===== src/rtl/rst_seq_gen.sv =====
`default_nettype none
// rst_seq_gen: conditions PLL lock and a push-button, then releases NUM_CHAN resets in staggered order.
// Optional watchdog restart is compiled in with macro RST_SEQ_WDT_EN.
module rst_seq_gen #(
  parameter int NUM_CHAN        = 3,
  parameter int HOLD_CYCLES     = 1024,
  parameter int STAGGER_CYCLES  = 16,
  parameter int DEBOUNCE_CYCLES = 100000,
  parameter int WDT_CYCLES      = 1000000
) (
  input  logic                clock,
  input  logic                reset,
  input  logic                pll_locked,
  input  logic                key_n,
  input  logic                wdt_kick,
  output logic [NUM_CHAN-1:0] rst_o,
  output logic                ready,
  output logic [1:0]          state_o,
  output logic                wdt_fired
);

  localparam logic [1:0] ST_ASSERT  = 2'd0;
  localparam logic [1:0] ST_HOLD    = 2'd1;
  localparam logic [1:0] ST_STAGGER = 2'd2;
  localparam logic [1:0] ST_RUN     = 2'd3;

  localparam int HW = (HOLD_CYCLES > 1) ? $clog2(HOLD_CYCLES) : 1;
  localparam int SW = (STAGGER_CYCLES > 1) ? $clog2(STAGGER_CYCLES) : 1;
  localparam int CW = (HW > SW) ? HW : SW;
  localparam int DW = (DEBOUNCE_CYCLES > 1) ? $clog2(DEBOUNCE_CYCLES) : 1;
  localparam int IW = (NUM_CHAN > 1) ? $clog2(NUM_CHAN) : 1;

  localparam logic [CW-1:0] HOLD_LAST = CW'(HOLD_CYCLES - 1);
  localparam logic [CW-1:0] STAG_LAST = CW'(STAGGER_CYCLES - 1);
  localparam logic [DW-1:0] DB_LAST   = DW'(DEBOUNCE_CYCLES - 1);
  localparam logic [IW-1:0] IDX_PEN   = IW'((NUM_CHAN > 1) ? NUM_CHAN - 2 : 0);

  logic          lock_m, lock_s, key_m, key_s, key_db;
  logic [DW-1:0] db_cnt;
  logic          wdt_timeout;
  logic          fault;

  logic [1:0]          state, state_nxt;
  logic [CW-1:0]       cnt, cnt_nxt;
  logic [IW-1:0]       idx, idx_nxt;
  logic [NUM_CHAN-1:0] rst_nxt;
  logic                ready_nxt;

  // Two-flop synchronisers, then a debouncer that flips only after a full run of differing samples.
  always_ff @(posedge clock) begin
    if (reset) begin
      lock_m <= 1'b0;
      lock_s <= 1'b0;
      key_m  <= 1'b1;
      key_s  <= 1'b1;
      key_db <= 1'b1;
      db_cnt <= '0;
    end else begin
      lock_m <= pll_locked;
      lock_s <= lock_m;
      key_m  <= key_n;
      key_s  <= key_m;
      if (key_s == key_db) begin
        db_cnt <= '0;
      end else if (db_cnt == DB_LAST) begin
        key_db <= key_s;
        db_cnt <= '0;
      end else begin
        db_cnt <= db_cnt + DW'(1);
      end
    end
  end

  assign fault = !lock_s || !key_db || wdt_timeout;

  always_ff @(posedge clock) begin
    if (reset) begin
      state <= ST_ASSERT;
      cnt   <= '0;
      idx   <= '0;
      rst_o <= '1;
      ready <= 1'b0;
    end else begin
      state <= state_nxt;
      cnt   <= cnt_nxt;
      idx   <= idx_nxt;
      rst_o <= rst_nxt;
      ready <= ready_nxt;
    end
  end

  always_comb begin
    state_nxt = state;
    cnt_nxt   = '0;
    idx_nxt   = idx;
    if (fault) begin
      state_nxt = ST_ASSERT;
      idx_nxt   = '0;
    end else begin
      case (state)
        ST_ASSERT: begin
          state_nxt = ST_HOLD;
          idx_nxt   = '0;
        end
        ST_HOLD: begin
          if (cnt == HOLD_LAST) begin
            idx_nxt   = '0;
            state_nxt = (NUM_CHAN == 1) ? ST_RUN : ST_STAGGER;
          end else begin
            cnt_nxt = cnt + CW'(1);
          end
        end
        ST_STAGGER: begin
          if (cnt == STAG_LAST) begin
            idx_nxt = idx + IW'(1);
            if (idx == IDX_PEN) state_nxt = ST_RUN;
          end else begin
            cnt_nxt = cnt + CW'(1);
          end
        end
        ST_RUN:  state_nxt = ST_RUN;
        default: state_nxt = ST_ASSERT;
      endcase
    end
  end

  // Channels 0..idx are released while staggering, so release order stays monotonic.
  always_comb begin
    rst_nxt   = '1;
    ready_nxt = 1'b0;
    case (state_nxt)
      ST_STAGGER: begin
        for (int k = 0; k < NUM_CHAN; k++) rst_nxt[k] = (k > int'(idx_nxt));
      end
      ST_RUN: begin
        rst_nxt   = '0;
        ready_nxt = 1'b1;
      end
      default: rst_nxt = '1;
    endcase
  end

  assign state_o = state;

`ifdef RST_SEQ_WDT_EN
  localparam int WW = (WDT_CYCLES > 1) ? $clog2(WDT_CYCLES) : 1;
  localparam logic [WW-1:0] WDT_LAST = WW'(WDT_CYCLES - 1);

  logic [WW-1:0] wdt_cnt;

  // A kick on the terminal cycle suppresses the timeout.
  assign wdt_timeout = (state == ST_RUN) && !wdt_kick && (wdt_cnt == WDT_LAST);

  always_ff @(posedge clock) begin
    if (reset) begin
      wdt_cnt   <= '0;
      wdt_fired <= 1'b0;
    end else begin
      if ((state != ST_RUN) || wdt_kick || wdt_timeout) wdt_cnt <= '0;
      else                                              wdt_cnt <= wdt_cnt + WW'(1);
      if (wdt_timeout) wdt_fired <= 1'b1;
    end
  end
`else
  logic unused_kick;
  assign unused_kick = wdt_kick;
  assign wdt_timeout = 1'b0;
  assign wdt_fired   = 1'b0;
`endif

endmodule
`default_nettype wire

===== config.mk =====
export PLATFORM = asap7
export DESIGN_NAME = rst_seq_gen
export DESIGN_NICKNAME = d
export VERILOG_FILES = /design/src/rtl/rst_seq_gen.sv
export SDC_FILE = /design/constraint.sdc
export NUM_CORES = 1
export LEC_CHECK = 0
export BUFFER_PORTS_ARGS = -buffer_cell BUFx4_ASAP7_75t_R
export CAP_MARGIN = 10
export CORE_ASPECT_RATIO = 1.5
export CORE_MARGIN = 1.2
export CORE_UTILIZATION = 30
export CORNER = BC
export CTS_BUF_LIST = BUFx16f_ASAP7_75t_R
export DETAILED_ROUTE_END_ITERATION = 12
export SYNTH_ARGS = -nofsm -noshare
export SYNTH_HDL_FRONTEND = slang
export SYNTH_SLANG_ARGS = --single-unit
export TNS_END_PERCENT = 1

===== constraint.sdc =====
# times in ps, capacitances in fF
create_clock -name clock -period 610 [get_ports clock]
set_clock_uncertainty 20 [all_clocks]
set_input_delay 122 -clock clock [delete_from_list [all_inputs] [get_ports clock]]
set_output_delay 122 -clock clock [all_outputs]
set_load 10 [all_outputs]

==> implementation parameters, run 1 <==
Parameter                              Value

Clock tree
  Clock tree sinks ... 40
  Post_cts resized ... 0
  Clock Tree Root ... BUFx16f
  Cts hold-fix bufs ... 0
  Clock edge transition at the registers on the reported setup and hold paths ... 8 ps
  Total CTS buffers ... 5
  CTS Buffer Depth ... 2
  CTS tree ... done
  Clk Latency, worst-skew pair ... between 30 and 40 ps
  Count of buffers added by post-CTS timing repair for setup ... 0
  Number of H-tree branching levels ... 2

Pwr
  Clock network fraction of design power ... a little over half
  Power dissipated by switching net loads ... 0.0446 mW
  Fraction of power consumed by combinational cells ... between 1.5 and 2%
  Total chip power ... 0.223 mW
  Switching share of power ... 20.0%
  Relative contribution of sequential cells to total power ... between 40% and 50%
  Worst-case vdd ir drop ... 2.08 mV
  Pleak ... 18.3 nW
  Internal Power ... roughly 0.18 mW
  Cell Pwr Density ... 7450 mW/mm²

Synthesis
  Synth unique cells ... 30
  Gate Count Post-Synth ... 182
  Fraction of the yosys area taken by sequential cells ... 46.0%
  Total of flip-flops plus latches after synthesis ... 40
  Post-synth net total ... 187
  Warnings, synthesis ... 1
  Portion of synthesized cell area occupied by the leading cell type ... 46.0%
  Cell types occupying the most area after synthesis ... DFFHQNx1, AND3x1, OAI21x1, NAND2x1, AND2x2
  Cell accounting for the most synthesized area ... DFFHQNx1
  Mean cell area of the mapped netlist ... 0.139 µm²
  Netlist area before placement ... ~25 µm²

Run status
  Status ... complete, no violations

STA
  Post-route setup slack ... between 300 and 400 ps
  Worst hold slack ... between 10 and 15 ps
  Worst Max-Slew Pin Slew ... 78.7 ps
  Setup repair after global routing missed its margin ... false
  Max-slew violation total from the final report ... 0
  Worst-case headroom to the max-slew limit ... 75.4%
  Count of endpoints failing setup in the final report ... 0
  Min cycle time layout ... between 200 and 300 ps
  Final period utilization ... 46.3%
  Fmax ... roughly 3500 MHz
  Number of endpoints with negative hold slack in the final report ... 0
  Total negative setup slack ... 0 ps

Layout
  Final Net Count ... between 150 and 200
  Antenna diode instance count ... 0
  Fillers ... 405
  Area of the multi-input gates ... 12.4 µm²
  Commonest non-fill, non-tap cells in the layout ... DFFHQNx1, INVx1, AND3x1, NAND2x1, AND2x2
  Fraction of layout instances using a drive strength above 1 ... between 30% and 40%
  Most frequent standard cell in the layout excluding fill and tap cells ... DFFHQNx1
  Area added between synthesis and finish ... 18.1%
  Sequential cell area in the final layout ... 11.7 µm²

Place
  Post-placement setup slack ... between 300 and 400 ps
  Port-buffer cells ... 9
  DP HPWL ... 249 µm
  RD Place Congestion ... roughly 0.55

Detailed routing
  Total number of vias ... 1455
  Post-DR vias/cell ... about 5.3
  Detail Route Antenna Nets ... 0
  Routed wire length ... 341 µm
  Avg WL per Cell ... 1.24 µm
  Drt initial violations ... 16
  Post-route DRC ... 0
  Detailed Routing Iterations Pass 1 ... 2

GRT
  First-pass GRT wire length ... 587 µm
  Vias in the first global route ... 1425
  Total global routing track utilization ... under 10%
  Largest net degree at the start of global routing ... 17
  Leftover overflow at the end of global routing ... 0

Critical path
  Maximum fanout along the worst path ... 6
  Critical path capture point type ... output pin
  Critical path data arrival time ... 141 ps
  Reg-to-reg setup timing slack ... 354 ps
  CP Launch Type ... register
  Data required time at the worst endpoint ... between 400 and 500 ps
  Type of the setup path with the least slack ... register to output pin

Die
  Number of top-level pins ... 12
  Die Height ... 13.7 µm
  Die X ... 9.90 µm
  Die outline area ... ~140 µm²
  Number of placement rows ... 41
  Starting density of the core ... 30.7%
  Placeable core region ... 82.5 µm²

Hold path
  Hold Path Class ... register to register

Flow run
  Max-capacitance violation count ... 0
==> Yosys cell counts <==
master and instances:
OA211x2 1, NOR3x1 2, XOR2x2 6, OR2x4 1, OR2x2 7, XNOR2x1 1, AOI21x1 1, NAND2x1 14
OA21x2 3, BUFx3 1, OAI21x1 12, OR5x2 1, BUFx6f 1, OR3x4 2, AO21x1 4, OR5x1 4
OR4x1 6, AO31x2 2, NOR2x1 5, BUFx2 4, AND2x2 13, OR3x1 8, DFFHQNx1 40, AND4x1 3
TIELOx1 1, XNOR2x2 2, OR4x2 2, AND3x1 17, INVx1 17, AND3x2 1
==> worst paths after layout <==
kind | start | to | depth (start not counted)
worst min register to register | key_m | key_s | 1
worst min-delay path | key_m | key_s | 1
worst max-delay path | state_o[1] | state_o[1] | 2
worst max register to register | db_cnt[0] | db_cnt[16] | 5
==> per-layer routing <==
metal / wire length [µm] / GRT usage, %
M2: 139 / 6.64
M3: 175 / 7.07
M6: 0 / 0
M7: 0 / 0
M5: 6 / 1.09
M4: 19 / 1.40
==> layout make-up <==
| type | count | share of cell area [%] |
|---|---|---|
| Tie cell | 1 | 0.146 |
| Clock buffer | 5 | 5.36 |
| Clock inverter | 3 | 0.634 |
| Sequential cell | 40 | 39.0 |
| Multi-Input combinational cell | 118 | 41.3 |
| Inverter | 17 | 2.49 |
| Tap cell | 82 | 7.99 |
| Timing Repair Buffer | 9 | 3.07 |
==> registers in the layout, indices dropped and copies added, names as in the netlist <==
signal	count
key_db	1
lock_s	1
lock_m	1
ready	1
key_s	1
cnt	10
db_cnt	17
state_o	2
rst_o	3
key_m	1
idx	2
==> stage by stage <==
| stage | util [%] | std cells | cell area (µm²) |
|---|---|---|---|
| 2_1_floorplan | - | 182 | 25.3 |
| 3_3_place_gp | 34.1 | 267 | 28.1 |
| 3_5_place_dp | 34.1 | 267 | 28.1 |
| 4_1_cts | 36.3 | 275 | 29.9 |
| 5_1_grt | 36.3 | 275 | 29.9 |
| 6_report | 36.3 | 275 | 29.9 |
==> power by group through the flow <==
| stage | registers [mW] | logic (mW) | clock network (mW) |
|---|---|---|---|
| 3_5_place_dp | 0.103 | 0.00403 | 0 |
| 6_report | 0.101 | 0.00401 | 0.118 |
| 5_1_grt | 0.100 | 0.00418 | 0.122 |
| 4_1_cts | 0.101 | 0.00404 | 0.120 |
| 2_1_floorplan | 0.103 | 0.00335 | 0 |
| 3_3_place_gp | 0.103 | 0.00403 | 0 |
==> critical path, stage by stage (launching register included) <==
cell and delay, ps:
DFFHQNx1 49, INVx1 27, BUFx4 33
==> cell families (layout without fill, tap and decap cells) <==
logic type	Yosys count	after routing	synth area share, %
compound gates	23	23	10.9
buf+inv	23	34	5.01
flops	40	40	46.0
xor+xnor	9	9	5.75
simple gates	86	86	32.2
other cells	1	1	0.173
Power figures use the tool's default switching activity.
==> run 2: changes to the inputs <==
clock period = 280 ps   (was 610 ps; I/O delays follow)
==> implementation parameters, run 2 (synthesis results as in run 1) <==
Parameter                              Value

Clock tree
  Clock edge transition at the registers on the reported setup and hold paths ... 8 ps (about the same)
  CTS tree ... done
  Clk Latency, worst-skew pair ... 32 ps (about the same)
  Post_cts resized ... 0 (unchanged)
  CTS Buffer Depth ... 2 (unchanged)
  Clock tree sinks ... 40 (unchanged)
  Count of buffers added by post-CTS timing repair for setup ... 0 (unchanged)
  Cts hold-fix bufs ... 0 (unchanged)
  Number of H-tree branching levels ... 2 (unchanged)
  Total CTS buffers ... 5 (unchanged)
  Clock Tree Root ... BUFx16f

Pwr
  Pleak ... 19.0 nW (+3.9%)
  Total chip power ... 0.514 mW (+130%)
  Relative contribution of sequential cells to total power ... 42.6% (-2.6 points)
  Cell Pwr Density ... 16900 mW/mm² (+130%)
  Power dissipated by switching net loads ... 0.0960 mW (+120%)
  Worst-case vdd ir drop ... 5.29 mV (+150%)
  Switching share of power ... 18.7% (-1.4 points)
  Fraction of power consumed by combinational cells ... 1.8% (about the same)
  Clock network fraction of design power ... 55.7% (+2.7 points)
  Internal Power ... 0.418 mW (+130%)

Detailed routing
  Post-DR vias/cell ... 5.26 (-0.60%)
  Detail Route Antenna Nets ... 0 (unchanged)
  Post-route DRC ... 0 (unchanged)
  Avg WL per Cell ... 1.23 µm (-1.1%)
  Drt initial violations ... 23 (+7)
  Detailed Routing Iterations Pass 1 ... 4 (+2)
  Total number of vias ... 1462 (+0.48%)
  Routed wire length ... 341 µm (unchanged)

Place
  RD Place Congestion ... 0.548 (-0.98%)
  DP HPWL ... 257 µm (+3.0%)
  Port-buffer cells ... 9 (unchanged)

Die
  Starting density of the core ... 30.7% (unchanged)
  Number of top-level pins ... 12 (unchanged)
  Die Height ... 13.7 µm (unchanged)
  Die outline area ... 135 µm² (unchanged)
  Placeable core region ... 82.5 µm² (unchanged)
  Die X ... 9.90 µm (unchanged)
  Number of placement rows ... 41 (unchanged)

GRT
  Total global routing track utilization ... 3.33% (+0.0049 points)
  M4 capacity usage during global routing ... 1.37% (-0.030 points)
  Grt M3 use ... 7.14% (+0.069 points)
  Vias in the first global route ... 1413 (-0.84%)
  Largest net degree at the start of global routing ... 17 (unchanged)
  First-pass GRT wire length ... 592 µm (+0.85%)
  Layer carrying the most global-route usage ... M3
  M2 GRT Util ... 6.72% (+0.077 points)
  Leftover overflow at the end of global routing ... 0 (unchanged)

Layout
  Commonest non-fill, non-tap cells in the layout ... DFFHQNx1, INVx1, AND3x1, NAND2x1, AND2x2
  Antenna diode instance count ... 0 (unchanged)
  Fillers ... 399 (-1.5%)
  Area added between synthesis and finish ... 20.0%
  Largest reg by FF count ... db_cnt
  Leading registers by flop count ... db_cnt: 17 flops, cnt: 10 flops, rst_o: 3 flops
  Fraction of layout instances using a drive strength above 1 ... 30.6% (+0.56 points)
  Final Net Count ... 200 (+1.5%)
  Flip-flop count of the largest register, all copies and words added ... 17 (unchanged)
  Most frequent standard cell in the layout excluding fill and tap cells ... DFFHQNx1

Critical path
  Type of the setup path with the least slack ... register to register
  CP Launch Type ... register
  Critical path capture point type ... register
  Kind of cell adding the most delay to the critical path ... simple AND/OR/NAND/NOR gates
  Critical-path top delay cell ... OR5x2
  Critical path data arrival time ... 244 ps (+104 ps)
  Reg-to-reg setup timing slack ... 36 ps (-317 ps)
  Data required time at the worst endpoint ... 281 ps (-187 ps)
  Worst path bufs/invs ... 0 (-2)
  Largest incremental delay on the critical path ... 48 ps (about the same)
  Maximum fanout along the worst path ... 6 (unchanged)
  Critical Path, Cell by Cell ... OR5x2 > OR4x1 > OR5x1 > OAI21x1 > AND3x2

STA
  Max-slew violation total from the final report ... 0 (unchanged)
  Worst-case headroom to the max-slew limit ... 75.2% (-0.16 points)
  Final period utilization ... 87.0%
  Worst Max-Slew Pin Slew ... 79.2 ps (+0.507 ps)
  Setup repair after global routing missed its margin ... false
  Total negative setup slack ... 0 ps (unchanged)
  Number of endpoints with negative hold slack in the final report ... 0 (unchanged)
  Fmax ... approximately 4000 MHz
  Min cycle time layout ... about 240 ps
  Count of endpoints failing setup in the final report ... 0 (unchanged)

Hold path
  Hold Path Class ... register to register

Run status
  Status ... complete, no violations

Flow run
  Max-capacitance violation count ... 0 (unchanged)
## run 2: changes by cell type in the layout (fill, tap and decap cells not counted), sizes merged
| cell | change |
|---|---|
| BUF | +4 |
| INV | -1 |
## run 2: power groups by stage
stage,clock [mW],combinational [mW],sequential (mW)
final,0.286,0.00909,0.219
after floorplan,0,0.00729,0.224
after CTS,0.290,0.00917,0.219
after global placement,0,0.00915,0.224
after detailed placement,0,0.00917,0.224
after global routing,0.294,0.00951,0.219
## run 2: path summary, 6_finish.rpt
path | startpoint | endpoint | depth (start not counted)
worst max-delay path | db_cnt[1] | db_cnt[16] | 5
worst max register to register | db_cnt[1] | db_cnt[16] | 5
worst min-delay path | key_m | key_s | 1
worst min register to register | key_m | key_s | 1
## run 2: area by class of cell
class,instances,area [µm²],share of cell area (%)
inverters,17,0.744,2.44
clock buffers,6,1.92,6.33
repair buffers,12,1.18,3.88
clock inverters,2,0.102,0.336
well taps,82,2.39,7.86
flip-flops and latches,40,11.7,38.4
tie cells,1,0.0437,0.144
multi-input cells,118,12.4,40.7
## run 2: layer usage
metal | part of all wire [%] | routed length, µm | up-vias
M7 | 0 | 0 | -
M6 | 0 | 0 | 0
M5 | 1.8 | 6 | 0
M2 | 40 | 138 | 779
M3 | 53 | 180 | 37
M4 | 4.7 | 16 | 8
M1 | - | - | 638
## run 2: through the flow
stage | area, µm² | utilization [%] | instances | hold slack, ps | setup slack (ps)
3_3_place_gp | 28.4 | 34.4 | 270 | 10.7 | 33.7
3_5_place_dp | 28.4 | 34.4 | 270 | 10.6 | 33.4
2_1_floorplan | 25.3 | - | 182 | 10.4 | 33.9
4_1_cts | 30.4 | 36.9 | 278 | 10.8 | 36.3
6_report | 30.4 | 36.9 | 278 | 10.7 | 36.3
5_1_grt | 30.4 | 36.9 | 278 | 11.6 | 30.1
==> run 3: changes to the inputs <==
GPL_TIMING_DRIVEN = 0   (was default)
==> implementation parameters, run 3 (synthesis results as in run 1) <==
Parameter                              Value

Clock tree
  Clock Tree Root ... BUFx16f
  CTS Buffer Depth ... 2 (unchanged)
  Clock edge transition at the registers on the reported setup and hold paths ... 9 ps (about the same)
  Clock tree sinks ... 40 (unchanged)
  Clk Latency, worst-skew pair ... 32 ps (about the same)
  Post_cts resized ... 0 (unchanged)
  CTS tree ... done
  Cts hold-fix bufs ... 0 (unchanged)
  Count of buffers added by post-CTS timing repair for setup ... 0 (unchanged)
  Total CTS buffers ... 5 (unchanged)
  Number of H-tree branching levels ... 2 (unchanged)

Place
  Port-buffer cells ... 8 (-1)
  Post-Place Cells ... 272 (+0.74%)
  RD Place Congestion ... 0.557 (+1.8%)
  DP HPWL ... 264 µm (+2.8%)

GRT
  Largest net degree at the start of global routing ... 12 (-5)
  First-pass GRT wire length ... 623 µm (+5.2%)
  Leftover overflow at the end of global routing ... 0 (unchanged)
  Vias in the first global route ... 1467 (+3.8%)
  Total global routing track utilization ... 3.54% (+0.20 points)

Critical path
  Maximum fanout along the worst path ... 8 (+2)
  Kind of cell adding the most delay to the critical path ... simple AND/OR/NAND/NOR gates
  CP Launch Type ... register
  Worst path bufs/invs ... 1 (+1)
  Data required time at the worst endpoint ... 281 ps (about the same)
  Critical Path, Cell by Cell ... OR5x2 > OR4x1 > BUFx6f > OR5x1 > OAI21x1 > AND3x2
  Largest incremental delay on the critical path ... 48 ps (about the same)
  Length in cells of the worst reg-to-reg path ... 6 (+1)
  Reg-to-reg setup timing slack ... 26 ps (-10 ps)
  Critical path data arrival time ... 255 ps (+10 ps)
  Startpoint of the lowest-slack register-to-register path ... db_cnt[0]
  Capture point of the worst reg-to-reg path ... db_cnt[16]
  Critical-path top delay cell ... OR5x2
  Critical path capture point type ... register
  Type of the setup path with the least slack ... register to register

Pwr
  Power dissipated by switching net loads ... 0.0907 mW (-5.5%)
  Relative contribution of sequential cells to total power ... 46.0% (+3.4 points)
  Clock network fraction of design power ... 52.1% (-3.6 points)
  Internal Power ... 0.387 mW (-7.6%)
  Switching share of power ... 19.0% (+0.35 points)
  Worst-case vdd ir drop ... 5.16 mV (-2.5%)
  Fraction of power consumed by combinational cells ... 1.9% (about the same)
  Pleak ... 18.9 nW (-0.56%)
  Cell Pwr Density ... 15800 mW/mm² (-6.7%)

STA
  Setup repair after global routing missed its margin ... false
  Total negative setup slack ... 0 ps (unchanged)
  Count of endpoints failing setup in the final report ... 0 (unchanged)
  Worst-case headroom to the max-slew limit ... 86.8% (+12 points)
  Worst Max-Slew Pin Slew ... 42.2 ps (-37.1 ps)
  Number of endpoints with negative hold slack in the final report ... 0 (unchanged)
  Final period utilization ... 90.6% (+3.6 points)
  Worst hold slack ... 10.9 ps (+0.157 ps)
  Max-slew violation total from the final report ... 0 (unchanged)
  Min cycle time layout ... 254 ps (+9.97 ps)
  Fmax ... 3940 MHz (-3.9%)

Flow run
  Max-capacitance violation count ... 0 (unchanged)

Detailed routing
  Detail Route Antenna Nets ... 0 (unchanged)
  Routed wire length ... 354 µm (+3.8%)
  Total number of vias ... 1466 (+0.27%)
  Post-route DRC ... 0 (unchanged)
  Post-DR vias/cell ... 5.25 (about the same)
  Detailed Routing Iterations Pass 1 ... 3 (-1)
  Avg WL per Cell ... 1.27 µm (+3.4%)
  Drt initial violations ... 33 (+43%)

Die
  Number of top-level pins ... 12 (unchanged)
  Number of placement rows ... 41 (unchanged)
  Die Height ... 13.7 µm (unchanged)
  Die outline area ... 135 µm² (unchanged)
  Die X ... 9.90 µm (unchanged)
  Starting density of the core ... 30.7% (unchanged)
  Placeable core region ... 82.5 µm² (unchanged)

Layout
  Final Net Count ... 202 (+1.0%)
  Area added between synthesis and finish ... 19.4%
  Largest reg by FF count ... db_cnt
  Fillers ... 414 (+3.8%)
  Most frequent standard cell in the layout excluding fill and tap cells ... DFFHQNx1
  Area of the multi-input gates ... 12.4 µm² (unchanged)
  Fraction of layout instances using a drive strength above 1 ... 31.0% (+0.35 points)
  Antenna diode instance count ... 0 (unchanged)
  Sequential cell area in the final layout ... 11.7 µm² (unchanged)
  Post-layout instance count excluding filler cells ... 279 (+0.36%)
  Commonest non-fill, non-tap cells in the layout ... DFFHQNx1, INVx1, AND3x1, NAND2x1, AND2x2
  Leading registers by flop count ... db_cnt: 17 flops, cnt: 10 flops, rst_o: 3 flops
  Flip-flop count of the largest register, all copies and words added ... 17 (unchanged)

Run status
  Status ... complete, no violations

Hold path
  Hold Crit Endpoint ... key_s
  Hold Path Class ... register to register
  Start point of the worst min-delay path ... key_m
  Hold Path Cell Cnt ... 1 (unchanged)
==> run 3: cell count changes in the layout (fill, tap and decap cells not counted), sizes merged <==
cell	previous run	this run
BUF	18	19
==> run 3: through the flow <==
step | worst slack (ps) | util [%] | area, µm² | power [mW]
floorplan | 33.9 | - | 25.3 | 0.232
global placement | 25.4 | 34.6 | 28.5 | 0.234
detailed placement | 24.5 | 34.6 | 28.5 | 0.234
CTS | 26.9 | 36.7 | 30.3 | 0.481
global route | 22.1 | 36.7 | 30.3 | 0.488
finish | 26.3 | 36.7 | 30.3 | 0.477
==> run 3: layout make-up <==
cell class / instances / share of cell area (%)
tie: 1 / 0.145
clock inverter: 2 / 0.337
inverter: 17 / 2.46
sequential: 40 / 38.6
multi-input combinational: 118 / 40.9
buffer: 6 / 1.73
clock buffer: 5 / 5.30
timing repair buffer: 8 / 2.70
tap: 82 / 7.90
==> run 3: how the worst max path moves through the flow <==
stage,slack [ps],depth (start not counted),end,startpoint
floorplan,34,6,db_cnt[16],db_cnt[0]
global placement,25,6,db_cnt[16],db_cnt[0]
detailed placement,24,6,db_cnt[16],db_cnt[0]
CTS,27,6,db_cnt[16],db_cnt[0]
global route,22,6,db_cnt[16],db_cnt[0]
finish,26,6,db_cnt[16],db_cnt[0]
==> run 3: power groups by stage <==
stage	Combinational, mW	Clock [mW]	Sequential, mW
floorplan	0.00729	0	0.224
global placement	0.00907	0	0.225
detailed placement	0.00910	0	0.225
CTS	0.00912	0.253	0.220
global route	0.00943	0.259	0.219
finish	0.00905	0.249	0.219
==> run 3: layer usage <==
layer	GRT usage, %	wire (µm)	vias up
M7	0	0	-
M6	0	0	0
M5	1.06	6	0
M4	1.46	16	7
M3	7.67	183	28
M2	6.97	147	791
M1	-	-	640
==> run 3: worst reg2reg max path, delay by kind of cell, from the launching register on <==
kind	cells	stage delay, ps
and+or+nand+nor	4	147
DFF	1	48
buffers and inverters	1	16
AOI/OAI and AO/OA	1	13
